<file path="src/rtl/dmem_pkg.sv">
// Shared types and constants for the data-memory controller.
// Optional MMIO window is enabled with DMEM_MMIO_EN.
package dmem_pkg;

  typedef enum logic [2:0] {
    IDLE,
    WR,
    RD_ISSUE,
    RD_WAIT,
    DONE,
    MMIO_WAIT
  } state_t;

  localparam logic [15:0] MMIO_BASE_HI = 16'hFFFF;

  localparam logic [3:0] WE_B = 4'b0001;
  localparam logic [3:0] WE_H = 4'b0011;
  localparam logic [3:0] WE_W = 4'b1111;

  localparam int ERR_REQ = 0;
  localparam int ERR_OVR = 1;

endpackage

</file>
<file path="src/rtl/dmem_if.sv">
// Core-side request/response bundle of the data-memory controller.
// The core is the master, the controller the slave.
interface dmem_if;
  logic        req_load;
  logic [3:0]  req_we;
  logic [31:0] req_addr;
  logic [31:0] req_wdata;
  logic [31:0] rsp_rdata;
  logic        rsp_done;
  logic        rsp_err;
  logic        busy;

  modport master (
    output req_load, req_we, req_addr, req_wdata,
    input  rsp_rdata, rsp_done, rsp_err, busy
  );

  modport slave (
    input  req_load, req_we, req_addr, req_wdata,
    output rsp_rdata, rsp_done, rsp_err, busy
  );
endinterface

</file>
<file path="src/rtl/dmem_lane_align.sv">
// Byte-lane steering: store mask/data shift, load rotate,
// and detection of stores that would straddle a word.
module dmem_lane_align
  import dmem_pkg::*;
(
  input  logic [3:0]  we,
  input  logic [31:0] wdata,
  input  logic [1:0]  wr_off,
  input  logic [31:0] rdata,
  input  logic [1:0]  rd_off,
  output logic [3:0]  we_sh,
  output logic [31:0] wdata_sh,
  output logic [31:0] rdata_rot,
  output logic        misalign
);

  logic [63:0] rd_dbl;

  assign we_sh    = we << wr_off;
  assign wdata_sh = wdata << {wr_off, 3'b000};
  assign rd_dbl   = {rdata, rdata} >> {rd_off, 3'b000};
  assign rdata_rot = rd_dbl[31:0];

  always_comb begin
    misalign = 1'b0;
    unique case (1'b1)
      (we == WE_H): misalign = (wr_off == 2'd3);
      (we == WE_W): misalign = (wr_off != 2'd0);
      default:      misalign = 1'b0;
    endcase
  end

endmodule

</file>
<file path="src/rtl/dmem_ctrl.sv">
// Data-memory controller between the core memory stage and a BRAM.
// Define DMEM_MMIO_EN to route 0xFFFF_xxxx to the MMIO port.
module dmem_ctrl
  import dmem_pkg::*;
#(
  parameter int ADDR_W   = 16,
  parameter int BRAM_LAT = 2
) (
  input  logic              clk,
  input  logic              rstn,
  dmem_if.slave             bus,
  output logic [1:0]        err_sticky,
  output logic              bram_en,
  output logic [3:0]        bram_we,
  output logic [ADDR_W-1:0] bram_addr,
  output logic [31:0]       bram_wdata,
  input  logic [31:0]       bram_rdata,
  output logic              mmio_req,
  output logic [3:0]        mmio_we,
  output logic [15:0]       mmio_addr,
  output logic [31:0]       mmio_wdata,
  input  logic [31:0]       mmio_rdata,
  input  logic              mmio_ack
);

  state_t state, state_n;
  logic [2:0] cnt, cnt_n;
  logic r_load, r_err;
  logic [3:0] r_we;
  logic [ADDR_W+1:0] r_addr;
  logic [31:0] r_wdata, rdata_q;
  logic [1:0] sticky;
  logic strobe, conflict, misal, bad;
  logic win, accept, rd_last, mmio_go;
  logic [3:0] we_sh;
  logic [31:0] wdata_sh, rd_src, rd_rot;
  logic unused_in;

  assign strobe   = bus.req_load | (|bus.req_we);
  assign conflict = bus.req_load & (|bus.req_we);
  assign bad      = conflict | misal;
  assign accept   = strobe & (state == IDLE);
  assign rd_last  = (state == RD_WAIT)
                  & (cnt == 3'(BRAM_LAT - 1));

`ifdef DMEM_MMIO_EN
  assign win     = (bus.req_addr[31:16] == MMIO_BASE_HI);
  assign mmio_go = mmio_ack;
  assign rd_src  = (state == MMIO_WAIT) ? mmio_rdata
                                        : bram_rdata;
`else
  assign win     = 1'b0;
  assign mmio_go = 1'b0;
  assign rd_src  = bram_rdata;
`endif

  assign unused_in = ^{mmio_rdata, mmio_ack,
                       bus.req_addr[31:ADDR_W+2]};

  dmem_lane_align u_align (
    .we       (bus.req_we),
    .wdata    (bus.req_wdata),
    .wr_off   (bus.req_addr[1:0]),
    .rdata    (rd_src),
    .rd_off   (r_addr[1:0]),
    .we_sh    (we_sh),
    .wdata_sh (wdata_sh),
    .rdata_rot(rd_rot),
    .misalign (misal)
  );

  always_ff @(posedge clk) begin
    if (!rstn) begin
      state   <= IDLE;
      cnt     <= '0;
      r_load  <= 1'b0;
      r_err   <= 1'b0;
      r_we    <= '0;
      r_addr  <= '0;
      r_wdata <= '0;
      rdata_q <= '0;
      sticky  <= '0;
    end else begin
      state <= state_n;
      cnt   <= cnt_n;
      if (accept) begin
        r_load  <= bus.req_load & ~bad;
        r_err   <= bad;
        r_we    <= bad ? 4'b0000 : we_sh;
        r_addr  <= bus.req_addr[ADDR_W+1:0];
        r_wdata <= wdata_sh;
        if (bad) sticky[ERR_REQ] <= 1'b1;
      end
      if (strobe && state != IDLE)
        sticky[ERR_OVR] <= 1'b1;
      if (rd_last ||
          (state == MMIO_WAIT && mmio_go && r_load))
        rdata_q <= rd_rot;
    end
  end

  // Rejected requests still pass through WR (write
  // suppressed) so every store-shaped op completes alike.
  always_comb begin
    state_n = state;
    cnt_n   = cnt;
    unique case (state)
      IDLE: begin
        if (accept) begin
          if (bad)               state_n = WR;
          else if (win)          state_n = MMIO_WAIT;
          else if (bus.req_load) state_n = RD_ISSUE;
          else                   state_n = WR;
        end
      end
      WR: state_n = DONE;
      RD_ISSUE: begin
        state_n = RD_WAIT;
        cnt_n   = '0;
      end
      RD_WAIT: begin
        if (rd_last) state_n = DONE;
        else         cnt_n   = cnt + 3'd1;
      end
      MMIO_WAIT: if (mmio_go) state_n = DONE;
      DONE: state_n = IDLE;
      default: state_n = IDLE;
    endcase
  end

  always_comb begin
    bram_en    = 1'b0;
    bram_we    = 4'b0000;
    mmio_req   = 1'b0;
    mmio_we    = 4'b0000;
    mmio_addr  = 16'h0000;
    mmio_wdata = 32'h0;
    unique case (state)
      WR: begin
        bram_en = ~r_err;
        bram_we = r_we;
      end
      RD_ISSUE: bram_en = 1'b1;
`ifdef DMEM_MMIO_EN
      MMIO_WAIT: begin
        mmio_req   = 1'b1;
        mmio_we    = r_we;
        mmio_addr  = r_addr[15:0];
        mmio_wdata = r_wdata;
      end
`endif
      default: ;
    endcase
  end

  assign bram_addr     = r_addr[ADDR_W+1:2];
  assign bram_wdata    = r_wdata;
  assign bus.rsp_rdata = rdata_q;
  assign bus.rsp_done  = (state == DONE);
  assign bus.rsp_err   = (state == DONE) & r_err;
  assign bus.busy      = (state != IDLE);
  assign err_sticky    = sticky;

endmodule
</file>
<file path="src/flat_wrapper.sv">
// flat-port wrapper written by rule: the top's interface ports become plain ports
module dmem_ctrl_flat import dmem_pkg::*;
#(
  parameter int ADDR_W   = 16,
  parameter int BRAM_LAT = 2
)
  (clk, rstn, err_sticky, bram_en, bram_we, bram_addr, bram_wdata, bram_rdata, mmio_req, mmio_we, mmio_addr, mmio_wdata, mmio_rdata, mmio_ack, bus_req_load, bus_req_we, bus_req_addr, bus_req_wdata, bus_rsp_rdata, bus_rsp_done, bus_rsp_err, bus_busy);
  dmem_if bus_i ();
  input  logic clk;
  input  logic rstn;
  output logic [1:0] err_sticky;
  output logic bram_en;
  output logic [3:0] bram_we;
  output logic [ADDR_W-1:0] bram_addr;
  output logic [31:0] bram_wdata;
  input  logic [31:0] bram_rdata;
  output logic mmio_req;
  output logic [3:0] mmio_we;
  output logic [15:0] mmio_addr;
  output logic [31:0] mmio_wdata;
  input  logic [31:0] mmio_rdata;
  input  logic mmio_ack;
  input wire logic [$bits(bus_i.req_load)-1:0] bus_req_load;
  input wire logic [$bits(bus_i.req_we)-1:0] bus_req_we;
  input wire logic [$bits(bus_i.req_addr)-1:0] bus_req_addr;
  input wire logic [$bits(bus_i.req_wdata)-1:0] bus_req_wdata;
  output wire logic [$bits(bus_i.rsp_rdata)-1:0] bus_rsp_rdata;
  output wire logic [$bits(bus_i.rsp_done)-1:0] bus_rsp_done;
  output wire logic [$bits(bus_i.rsp_err)-1:0] bus_rsp_err;
  output wire logic [$bits(bus_i.busy)-1:0] bus_busy;
  assign bus_i.req_load = bus_req_load;
  assign bus_i.req_we = bus_req_we;
  assign bus_i.req_addr = bus_req_addr;
  assign bus_i.req_wdata = bus_req_wdata;
  assign bus_rsp_rdata = bus_i.rsp_rdata;
  assign bus_rsp_done = bus_i.rsp_done;
  assign bus_rsp_err = bus_i.rsp_err;
  assign bus_busy = bus_i.busy;
  dmem_ctrl #(.ADDR_W(ADDR_W), .BRAM_LAT(BRAM_LAT)) u_core (.clk(clk), .rstn(rstn), .bus(bus_i), .err_sticky(err_sticky), .bram_en(bram_en), .bram_we(bram_we), .bram_addr(bram_addr), .bram_wdata(bram_wdata), .bram_rdata(bram_rdata), .mmio_req(mmio_req), .mmio_we(mmio_we), .mmio_addr(mmio_addr), .mmio_wdata(mmio_wdata), .mmio_rdata(mmio_rdata), .mmio_ack(mmio_ack));
endmodule
</file>
<file path="config.mk">
export PLATFORM = asap7
export DESIGN_NAME = dmem_ctrl_flat
export DESIGN_NICKNAME = d
export VERILOG_FILES = /design/src/rtl/dmem_pkg.sv /design/src/rtl/dmem_if.sv /design/src/rtl/dmem_lane_align.sv /design/src/rtl/dmem_ctrl.sv /design/src/flat_wrapper.sv
export SDC_FILE = /design/constraint.sdc
export NUM_CORES = 1
export LEC_CHECK = 0
export BUFFER_PORTS_ARGS = -buffer_cell BUFx2_ASAP7_75t_R
export CORE_ASPECT_RATIO = 0.6
export CORE_MARGIN = 1.5
export CORE_UTILIZATION = 51
export CORNER = BC
export DETAILED_ROUTE_END_ITERATION = 12
export GPL_TIMING_DRIVEN = 0
export PLACE_DENSITY = 0.94
export SETUP_SLACK_MARGIN = 2.0
export SLEW_MARGIN = 20
export SYNTH_ARGS = -nofsm -noshare
export SYNTH_HDL_FRONTEND = slang
export SYNTH_HIERARCHICAL = 1
export SYNTH_MINIMUM_KEEP_SIZE = 0
export SYNTH_SLANG_ARGS = --single-unit
export TNS_END_PERCENT = 30
</file>
<file path="constraint.sdc">
# times in ps, capacitances in fF
create_clock -name clk -period 210 [get_ports clk]
set_input_delay 42 -clock clk [delete_from_list [all_inputs] [get_ports clk]]
set_output_delay 42 -clock clk [all_outputs]
set_load 1 [all_outputs]
</file>
-- Word-level counts from Yosys, hierarchy flattened
Index checks and enable logic that the tools add are counted.
- output and inout port bits: 143
- bits in registers: 95
- input port bits: 136
- word-level logic and storage cells: 53
- add/subtract/negate cells: 1
- shift operators: 3
- reduce and logical (&&, ||, !) cells: 9
- mux-type cells: 11
- bitwise logic cells: 8
- equal/unequal tests: 12
- operators with widths (kind ; number):
    right shift 64 x 5 -> 32 bit ; 1
    left shift 32 x 5 -> 32 bit ; 1
    one-hot mux 3 bit (5 select lines) ; 1
    two-way mux 3 bit ; 4
    two-way mux 4 bit ; 2
    == test 3 x 1 -> 1 bit, second input constant ; 2
    == test 3 x 2 -> 1 bit, second input constant ; 2
    == test 3 bit, second input constant ; 2
    one-hot mux 3 bit (2 select lines) ; 1
    bitwise AND 1 bit ; 4
    == test 4 x 2 -> 1 bit, second input constant ; 1
    == test 4 bit, second input constant ; 1
    inequality test 2 x 1 -> 1 bit, second input constant ; 2
    one-hot mux 1 bit (2 select lines) ; 2
    AND reduction 2 bit ; 2
    nonzero test 2 bit ; 2
    OR reduction 4 bit ; 1
    left shift 4 x 2 -> 4 bit ; 1
    adder 3 x 1 -> 3 bit, second input constant ; 1
    zero test 3 bit ; 1
    AND reduction 3 bit ; 1
    nonzero test 3 bit ; 1
    == test 2 bit, second input constant ; 1
    two-way mux 2 bit ; 1
    4 further kinds ; 6

-- Longest topological paths before layout
Gate-level depths: netlist of run 1.
- depth after elaboration: 6
- mapped depth: 8
- mapped depth without buffers: 7

-- Modules after synthesis
The synthesis of run 1 kept the hierarchy.
- modules (own cells, without submodules) (module ; cells an instance ; area an instance (um^2) ; times used ; seq. area each (um^2)):
    dmem_ctrl ; 516 ; 63.058 ; 1 ; 27.702
    dmem_lane_align ; 290 ; 30.880 ; 1 ; 0.000

-- Worst setup path before layout of run 1
Ideal clock, no wire load.
- path kind: register -> register
- from: reg u_core.state[1]
- to: reg u_core.rdata_q[10], in the netlist u_core/bus.rsp_rdata[10]
- buffers on the path: 3
- path slack: 23.8 ps
- stages on the path, launching flop included: 9
- arrival time: 171.0 ps
- period minus slack after synthesis: 186.2 ps
- library setup time: 15.2 ps
- required time: 194.8 ps
- cell sequence: DFFHQNx1 -> BUFx6f -> INVx3 -> NAND2x2 -> OR5x1 -> BUFx6f -> BUFx12f -> NAND2x1 -> OA211x2
- word-level cells in the longest chain between the ends: 2
- ends and longest elaborated chain (element ; RTL line ; RTL):
    start, declared ; dmem_ctrl.sv:26 ; state_t state, state_n;
    start signal, assigned ; dmem_ctrl.sv:84 ; state <= state_n;
    == test 3 x 2 -> 1 bit ; dmem_ctrl.sv:43 ; assign rd_last = (state == RD_WAIT)
    bitwise AND 1 bit ; dmem_ctrl.sv:44 ; & (cnt == 3'(BRAM_LAT - 1));
    end signal, assigned ; dmem_ctrl.sv:98 ; rdata_q <= rd_rot;
    end, declared ; dmem_ctrl.sv:31 ; logic [31:0] r_wdata, rdata_q;
Every way passes these cells.
A chain may end at the register's enable or synchronous reset.

-- Worst setup path after layout of run 1
- from: reg u_core.state[0]
- to: out bram_en
- word-level cells in the longest chain between the ends: 2
- elaborated cells on any way between the ends: 3
- classes of those cells: eq/ne: 2; mux: 1
- ends and longest elaborated chain (element ; RTL line ; RTL):
    == test 3 x 2 -> 1 bit or == test 3 x 1 -> 1 bit (tied branches) ; dmem_ctrl.sv:138 ; unique case (state)
    one-hot mux 1 bit (2 select lines) (*) ; dmem_ctrl.sv:138 ;
    end, declared ; flat_wrapper.sv:12 ; output logic bram_en;
Mark *: on every way between the ends. The rest lies on a longest branch, timed or not.

==> run_results.csv, run 1 <==
group,metric,value,unit
critical_path,regToRegEndpoint,"u_core/bus.rsp_rdata[18]",
floorplan,fp.dieH,13.5,um
detailed_routing,remaining_drc_errors,0,
hold_path,worstHoldStart,"bus_req_addr[14]",
clock_tree,cts_buffers,9,
synthesis,synthMostInstantiatedCell,"OA211x2",
sta,tightest_slew,60.4,ps
sta,fin_crit_sh,102,%
sta,finalHoldViolations,0,
critical_path,cp.arrival,173,ps
floorplan,io_pins,279,
pwr,p_switching,691,uW
floorplan,initial_core_util,52.3,%
global_routing,grt_max_degree,18,
pwr,p_clk_share,24.6,%
pwr,internal_power,1.39,mW
synthesis,synth_top_flop_cell,"DFFHQNx1",
cells_and_area,fillers,889,
placed_design,port_buffers,177,
cells_and_area,drive_gt1_share,56.5,%
critical_path,path_max_fanout,2,
placed_design,gp_congestion,0.590,
synthesis,synthArstFlopShare,0,%
clock_tree,cts_tree,"built",
synthesis,yosys-top-cells-count,"OA211x2, INVx1, NAND2x1",
pwr,swShare,33.3,%
hold_path,min-delay-path-class,"in -> reg",
global_routing,grt_first_pass_wirelength,3820,um
clock_tree,clkTransAtPathRegs,26,ps
synthesis,netlist_area,93.9,um^2
critical_path,endpoint_kind,"output port",
synthesis,synth.avg_cell_area,0.117,um^2
hold_path,worst_hold_path.endpoint,"u_core/r_addr[14]",
clock_tree,cts_buffer_depth,2,
run_status,violations,"setup timing",
detailed_routing,drtPass1Iterations,5,
placed_design,detailed_place_hpwl,2040,um
global_routing,gr-total-overflow,0,
clock_tree,clkSinkCount,95,
pwr,p_comb_share,37.2,%
synthesis,synth_top_area_share,29.5,%
synthesis,synthTopCellsByArea,"DFFHQNx1, OA211x2, NAND2x1",
run_status,status,"complete, but fails checks",
sta,slew_viol_final,0,
sta,relSlewSlack,81.1,%
floorplan,die_x,20.5,um
clock_tree,h-tree-depth,3,
sta,fmax,4660,MHz
cells_and_area,area.growth.synth_to_final,23.6,%
critical_path,rrSetupSlack,4,ps
critical_path,startpoint_type,"flip-flop",
global_routing,grt_pass1_vias,7204,
critical_path,r2r_cells,9,
detailed_routing,wl_m4,416,um
detailed_routing,antenna_left,0,
pwr,power_density,17900,mW/mm^2
detailed_routing,wl_m2,979,um
detailed_routing,m3_wirelength,1030,um
sta,setup_viol_count_final,7,
synthesis,synth_cells,806,
pwr,p_leak,78.3,nW
synthesis,synth_top_cell_by_area,"DFFHQNx1",
hold_path,min_path_cells,2,
pwr,ir_drop,0.00583,V
synthesis,ys_types,32,
detailed_routing,vias_per_cell,7.03,
detailed_routing,wl_per_cell,2.27,um
cells_and_area,diodes,0,
floorplan,rows,38,
sta,fin_skew,3.31,ps
floorplan,die_area,277,um^2
placed_design,dp_cells,1111,
global_routing,groute.usage.overall,10.9,%
cells_and_area,layout.cells.non_filler,1145,
detailed_routing,finalWirelength,2600,um
cells_and_area,seqCellArea,27.7,um^2
detailed_routing,drtIter0Drc,145,
sta,finalCriticalPeriod,215,ps
critical_path,reg2reg_from,"u_core/state[1]",
sta,rsz0062_at_grt,"true",
critical_path,worstPathRequired,168,ps
floorplan,core,180,um^2
cells_and_area,multiInputGateArea,48.1,um^2
synthesis,yosys_warnings,34,
clock_tree,clock_latency,50,ps
sta,setup_ws,-4.53,ps
detailed_routing,num_vias,8054,
synthesis,synth_seq_area_share,29.5,%
clock_tree,cts_root_buf,"BUFx4",
flow_run,max_cap_violations,0,
pwr,seqPwrFrac,38.1,%
synthesis,synth_seq_cells,95,
cells_and_area,nets,1200,
sta,timing.hold.ws,8.68,ps
clock_tree,hold_buffers,0,
critical_path,crit_type,"reg -> out",
-- cell usage in the layout (no fill, tap or decap), types with 2 or more instances in the layout --
cell type and instances:
AND2x4 5, NAND2x2 3, NOR2x2 33, AO22x2 7, BUFx2 264, BUFx3 29, AO21x1 25, INVx6 2
OA21x2 8, OA211x2 153, AOI21x1 10, CKINVDCx6p67 2, AO211x2 6, OR5x1 2, DFFHQNx1 95, BUFx4f 6
OR4x1 2, BUFx4 9, AO32x1 5, INVx2 3, TIELOx1 53, NOR2x1 10, BUFx6f 13, INVx1 133
AOI211x1 2, AO22x1 2, AND3x1 7, BUFx12f 10, AND2x2 45, NAND2x1 117
-- routing by layer --
| layer | up-vias | part of all wire [%] | global-route usage, % |
|---|---|---|---|
| M1 | 3039 | - | - |
| M2 | 4064 | 38 | 26.8 |
| M3 | 793 | 40 | 18.3 |
| M4 | 158 | 16 | 4.28 |
| M5 | 0 | 6.4 | 4.12 |
| M6 | 0 | 0 | 0 |
| M7 | - | 0 | 0 |
-- layout make-up --
| class | count | share of cell area [%] |
|---|---|---|
| clock buffers | 12 | 1.47 |
| repair buffers | 195 | 12.7 |
| tie cells | 53 | 2.00 |
| clock inverters | 4 | 0.791 |
| inverters | 138 | 5.34 |
| multi-input cells | 446 | 41.5 |
| plain buffers | 126 | 10.5 |
| flip-flops and latches | 95 | 23.9 |
| well taps | 76 | 1.91 |
-- registers in the layout, indices dropped and copies added (netlist names) --
register	cells
u_core/bram_wdata	32
u_core/bus.rsp_rdata	32
u_core/cnt	3
u_core/err_sticky	2
u_core/r_addr	18
u_core/r_err	1
u_core/r_we	4
u_core/state	3
-- critical path: stages, from the launching register on --
cell and delay [ps]:
DFFHQNx1 43, BUFx3 18, INVx2 6, AND3x1 17, AO21x1 11, AND2x2 14
BUFx3 12
-- per-stage QoR --
stage | util (%) | area, um^2 | setup WS [ps] | setup TNS [ps] | power, mW
after floorplan | - | 96.2 | 23.8 | 0 | 1.40
after CTS | 64.1 | 115 | -4.03 | -15.0 | 2.07
after global placement | 62.0 | 111 | -3.34 | -68.5 | 1.56
after global routing | 64.7 | 116 | -9.51 | -53.0 | 2.13
final | 64.7 | 116 | -4.53 | -9.57 | 2.08
after detailed placement | 62.0 | 111 | -4.16 | -75.4 | 1.57
-- worst max path at each step --
stage	cells past startpoint	startpoint	end
4_1_cts	5	u_core/state[1]	bus_rsp_err
5_1_grt	6	u_core/state[0]	bram_en
2_1_floorplan	8	u_core/state[1]	u_core/bus.rsp_rdata[10]
6_report	6	u_core/state[0]	bram_en
3_3_place_gp	8	bus_req_we[0]	u_core/r_addr[0]
3_5_place_dp	8	bus_req_we[0]	u_core/r_addr[6]
-- cells by family after synthesis --
logic type	Yosys count	synth area share [%]
and+or+nand+nor	227	23.7
buffers and inverters	264	19.4
other	1	0.0466
AOI/OAI and AO/OA	219	27.4
DFF	95	29.5
-- power groups by stage --
stage,clock (mW),combinational [mW],sequential [mW]
detailed placement,0,0.750,0.820
floorplan,0,0.582,0.815
global placement,0,0.743,0.819
CTS,0.512,0.764,0.792
finish,0.511,0.773,0.792
global route,0.529,0.804,0.796
-- what timing repair did --
item                       in CTS  in global routing
setup endpoints to repair       7                 41
cloned                          0                  2
pin swaps                       3                  1
setup buffers                  10                  6
gates resized for setup        14                  8
Power figures use the tool's default switching activity.
==> run 2, diff against run 1 <==
Settings changed: ABC_AREA set to 1, CORE_UTILIZATION 51 to 53, GPL_TIMING_DRIVEN 0 to not set, PLACE_DENSITY 0.94 to 0.95.
==> run_results.csv, run 2 <==
group,metric,value,unit
run_status,status,"complete, but fails checks",
run_status,violations,"setup timing",
synthesis,ys_types,32,
clock_tree,clock_latency,53,ps
placed_design,place_area,118,um^2
synthesis,synth_seq_area_share,25.0,%
floorplan,die_x,21.7,um
sta,fin_skew,5.19,ps
sta,slew_viol_final,0,
synthesis,synthMostInstantiatedCell,"INVx1",
sta,setup_ws,-5.96,ps
critical_path,worstPathRequired,168,ps
cells_and_area,drive_gt1_share,32.5,%
floorplan,fp.dieH,14.2,um
clock_tree,clkTransAtPathRegs,27,ps
critical_path,path_max_fanout,6,
placed_design,gp_congestion,0.558,
synthesis,synthArstFlopShare,0,%
critical_path,critPathLaunch,"u_core/state[2]",
hold_path,min-delay-path-class,"in -> reg",
placed_design,detailed_place_hpwl,1990,um
clock_tree,cts_buffers,9,
cells_and_area,multiInputGateArea,62.3,um^2
cells_and_area,area.growth.synth_to_final,10.1,%
detailed_routing,vias_per_cell,6.56,
floorplan,core,206,um^2
synthesis,synth_top_flop_cell,"DFFHQNx1",
global_routing,gr-total-overflow,0,
synthesis,synth.avg_cell_area,0.117,um^2
pwr,ir_drop,0.00668,V
synthesis,synth_top_cell_by_area,"DFFHQNx1",
synthesis,synth_top_area_share,25.0,%
detailed_routing,drtIter0Drc,113,
flow_run,max_cap_violations,0,
synthesis,synth_seq_cells,95,
sta,tns,-9.23,ps
sta,fmax,4630,MHz
sta,rsz0062_at_grt,"true",
clock_tree,cts_buffer_depth,2,
synthesis,netlist_area,111,um^2
sta,timing.hold.ws,2.61,ps
sta,finalCriticalPeriod,216,ps
floorplan,rows,41,
global_routing,grt_pass1_vias,7291,
synthesis,yosys-top-cells-count,"INVx1, NAND2x1, OAI21x1",
critical_path,cp.arrival,174,ps
placed_design,port_buffers,178,
critical_path,reg2reg_from,"u_core/state[0]",
synthesis,yosys_warnings,34,
floorplan,io_pins,279,
clock_tree,cts_tree,"built",
critical_path,rrSetupSlack,6,ps
detailed_routing,remaining_drc_errors,0,
cells_and_area,fin_area,122,um^2
pwr,finalPower,2.09,mW
sta,relSlewSlack,65.4,%
critical_path,startpoint_type,"flip-flop",
clock_tree,clkSinkCount,95,
cells_and_area,fillers,1019,
sta,fin_crit_sh,103,%
global_routing,groute.usage.overall,9.44,%
cells_and_area,postLayoutCoreUtil,59.2,%
clock_tree,h-tree-depth,3,
floorplan,die_area,308,um^2
cells_and_area,layout_common_cells,"BUFx2, INVx1, NAND2x1",
hold_path,min_path_cells,3,
cells_and_area,nets,1239,
cells_and_area,seqCellArea,27.7,um^2
detailed_routing,finalWirelength,2420,um
critical_path,crit_type,"reg -> out",
clock_tree,cts_root_buf,"BUFx4",
detailed_routing,num_vias,7801,
cells_and_area,layout_commonest_cell,"BUFx2",
detailed_routing,antenna_left,0,
sta,tightest_slew,111,ps
critical_path,endpoint_kind,"output port",
hold_path,worst_hold_path.endpoint,"u_core/r_addr[14]",
detailed_routing,drtPass1Iterations,3,
pwr,power_density,17100,mW/mm^2
global_routing,grt_first_pass_wirelength,3710,um
detailed_routing,wl_per_cell,2.03,um
critical_path,regToRegEndpoint,"u_core/bram_wdata[4]",
pwr,p_leak,77.8,nW
synthesis,synthTopCellsByArea,"DFFHQNx1, OAI21x1, AOI21x1",
critical_path,r2r_cells,7,
global_routing,grt_max_degree,40,
floorplan,initial_core_util,53.8,%
synthesis,synth_cells,947,
sta,finalHoldViolations,0,
hold_path,worstHoldStart,"bus_req_addr[14]",
cells_and_area,diodes,0,
sta,setup_viol_count_final,5,
-- run 2: cell types whose count changed in the layout (fill, tap and decap cells not counted), moves of 15 or more --
cell     change
AND2x2      -22
AND2x4      +23
AO21x1      -23
AOI21x1     +93
BUFx2       -91
NAND2x1     +15
NAND2x2     +35
NOR2x1      +56
NOR2x2      -26
OA211x2    -153
OAI21x1    +121
-- run 2: where the power goes --
part	leakage (nW)	switching (mW)	internal [mW]	total [mW]
Clock	2.22	0.294	0.259	0.553
Sequential	15.6	0.0150	0.740	0.755
Combinational	60.0	0.493	0.287	0.780
-- run 2: how the worst max path moves through the flow --
stage | end | slack [ps] | depth (start not counted)
after floorplan | u_core/r_err | 36 | 8
after global placement | u_core/r_we[2] | 8 | 9
after detailed placement | u_core/r_we[0] | 3 | 9
after CTS | bram_en | -8 | 4
after global routing | bram_en | -13 | 4
final | bram_en | -6 | 4
-- run 2: what timing repair did --
item	CTS	global route
setup endpoints to repair	8	15
hold endpoints to repair	0	1
pin swaps	9	3
gates resized for setup	14	2
hold buffers	0	1
setup buffers	7	2
-- run 2: cell type report --
cell class,instances,area share (%)
Timing Repair Buffer,221,14.6
Tie cell,53,1.90
Tap cell,82,1.96
Clock inverter,5,0.573
Inverter,155,5.85
Clock buffer,11,1.47
Sequential cell,95,22.7
Multi-Input combinational cell,568,51.0
-- run 2: through the flow --
stage | std cells | setup WS [ps]
global route | 1190 | -13.4
CTS | 1187 | -7.55
detailed placement | 1164 | 2.99
floorplan | 999 | 35.6
global placement | 1164 | 8.41
finish | 1190 | -5.96
-- run 2: critical path: stages (launching register included) --
cell and delay [ps]:
DFFHQNx2 57, INVx2 14, NOR2x2 13, AO32x1 22
BUFx3 14
-- run 2: logic make-up (layout without fill, tap and decap cells) --
family / count (synthesis) / in the layout / share of synthesized area, %
and+or+nand+nor: 320 / 320 / 30.0
DFF: 95 / 95 / 25.0
other: 1 / 53 / 0.0394
xor gates and xnor gates: 1 / 1 / 0.145
AOI/OAI and AO/OA: 247 / 247 / 25.9
buffers and inverters: 283 / 392 / 19.0
-- run 2: metal layers --
metal | track usage (%) | wire length (um) | vias to the layer above
M7 | 0 | 0 | -
M5 | 4.50 | 195 | 0
M4 | 4.15 | 262 | 169
M6 | 0 | 0 | 0
M3 | 15.3 | 959 | 488
M1 | - | - | 3102
M2 | 22.9 | 998 | 4042
==> run 3, diff against run 2 <==
Settings changed: CORE_UTILIZATION 53 to 57.
Clock period 210 ps to 260 ps, I/O delays scaled along.
==> run_results.csv, run 3 (synthesis gave the netlist of run 2 again) <==
group,metric,value,unit
clock_tree,clkTransAtPathRegs,29,ps
floorplan,initial_core_util,58.6,%
cells_and_area,layout.cells.non_filler,1166,
placed_design,detailed_place_hpwl,1910,um
cells_and_area,layout_commonest_cell,"BUFx2",
hold_path,min_path_cells,3,
global_routing,groute.usage.overall,9.66,%
sta,setup_viol_count_final,0,
detailed_routing,drtPass1Iterations,4,
clock_tree,cts_root_buf,"BUFx4",
global_routing,grt_max_degree,44,
cells_and_area,fillers,961,
hold_path,worstHoldStart,"bus_req_addr[13]",
detailed_routing,wl_per_cell,1.99,um
cells_and_area,seqCellArea,27.7,um^2
placed_design,gp_congestion,0.546,
placed_design,port_buffers,178,
critical_path,cp.arrival,196,ps
sta,rsz0062_at_grt,"false",
pwr,p_leak,73.6,nW
cells_and_area,layout_common_cells,"BUFx2, INVx1, NAND2x1",
sta,fin_crit_sh,95.3,%
floorplan,fp.dieH,13.8,um
flow_run,max_cap_violations,0,
critical_path,rrSetupSlack,39,ps
detailed_routing,antenna_left,0,
cells_and_area,area.growth.synth_to_final,7.75,%
floorplan,die_area,290,um^2
detailed_routing,finalWirelength,2320,um
critical_path,r2r_cells,5,
clock_tree,cts_tree,"built",
global_routing,gr-total-overflow,0,
sta,fin_skew,4.56,ps
critical_path,path_max_fanout,6,
global_routing,grt_first_pass_wirelength,3640,um
detailed_routing,num_vias,7638,
global_routing,grt_pass1_vias,6995,
run_status,status,"finished clean",
clock_tree,cts_buffers,9,
sta,relSlewSlack,59.8,%
floorplan,io_pins,279,
clock_tree,clock_latency,52,ps
floorplan,die_x,21.0,um
sta,fmax,4030,MHz
cells_and_area,diodes,0,
pwr,power_density,13200,mW/mm^2
sta,finalCriticalPeriod,248,ps
sta,tightest_slew,129,ps
hold_path,worst_hold_path.endpoint,"u_core/r_addr[13]",
hold_path,min-delay-path-class,"in -> reg",
cells_and_area,drive_gt1_share,30.9,%
detailed_routing,remaining_drc_errors,0,
critical_path,worstPathRequired,208,ps
sta,timing.hold.ws,11.6,ps
pwr,finalPower,1.58,mW
floorplan,core,189,um^2
clock_tree,cts_buffer_depth,2,
clock_tree,clkSinkCount,95,
detailed_routing,vias_per_cell,6.55,
placed_design,dp_cells,1149,
cells_and_area,postLayoutCoreUtil,63.1,%
critical_path,regToRegEndpoint,"u_core/r_addr[3]",
clock_tree,hold_buffers,0,
critical_path,startpoint_type,"flip-flop",
sta,finalHoldViolations,0,
clock_tree,h-tree-depth,3,
floorplan,rows,39,
cells_and_area,multiInputGateArea,62.1,um^2
pwr,ir_drop,0.00574,V
detailed_routing,drtIter0Drc,145,
critical_path,crit_type,"reg -> out",
critical_path,endpoint_kind,"output port",
sta,slew_viol_final,0,
cells_and_area,nets,1219,
critical_path,reg2reg_from,"u_core/state[0]",
sta,tns,0,ps
==> run 3: cell types whose count changed in the layout (fill, tap and decap cells not counted), sizes merged <==
cell     before  now
BUF         232  210
CKINVDC       0    4
INV         160  158
==> run 3: timing repair <==
item / in CTS / in global routing
pin swaps: 0 / 0
gates cloned: 0 / 0
setup buffers: 0 / 1
endpoints found under the hold margin: 0 / 0
gates resized for setup: 2 / 0
setup endpoints to repair: 1 / 1
==> run 3: final cells by class <==
| cell class | instances | area share (%) |
|---|---|---|
| repair buffers | 201 | 12.9 |
| clock buffers | 9 | 0.768 |
| flip-flops and latches | 95 | 23.2 |
| well taps | 78 | 1.90 |
| inverters | 155 | 5.95 |
| multi-input cells | 568 | 52.0 |
| tie cells | 53 | 1.94 |
| clock inverters | 7 | 1.40 |
==> run 3: worst max path at each step <==
stage / start / end / slack, ps
after global routing: u_core/state[2] / bram_en / 4
after global placement: bus_req_we[2] / u_core/bram_wdata[18] / 39
after CTS: u_core/state[1] / bram_en / 9
after detailed placement: bus_req_we[2] / u_core/bram_wdata[24] / 38
after floorplan: bus_req_addr[0] / u_core/r_err / 76
final: u_core/state[2] / bram_en / 12
==> run 3: per-layer routing <==
metal	wire, um	vias to the layer above	share of wire [%]	GRT usage [%]
M7	0	-	0	0
M6	0	0	0	0
M5	178	0	7.7	4.34
M4	270	173	12	4.44
M3	916	504	39	15.4
M2	958	3898	41	24.0
M1	-	3063	-	-
==> run 3: per-stage QoR <==
stage	cell area, um^2	setup slack [ps]
finish	120	12.1
floorplan	113	75.6
global placement	117	39.3
detailed placement	117	37.8
CTS	119	9.06
global route	120	4.18
==> run 3: report_power, final <==
group / switching (mW) / internal (mW)
combinational: 0.388 / 0.221
sequential: 0.0155 / 0.598
clock: 0.244 / 0.117
total: 0.648 / 0.936
==> run 3: worst max-delay path, stage by stage (launching register included) <==
cell	delay, ps
DFFHQNx1	58
INVx1	18
NOR2x1	22
AO32x1	30
BUFx2	15
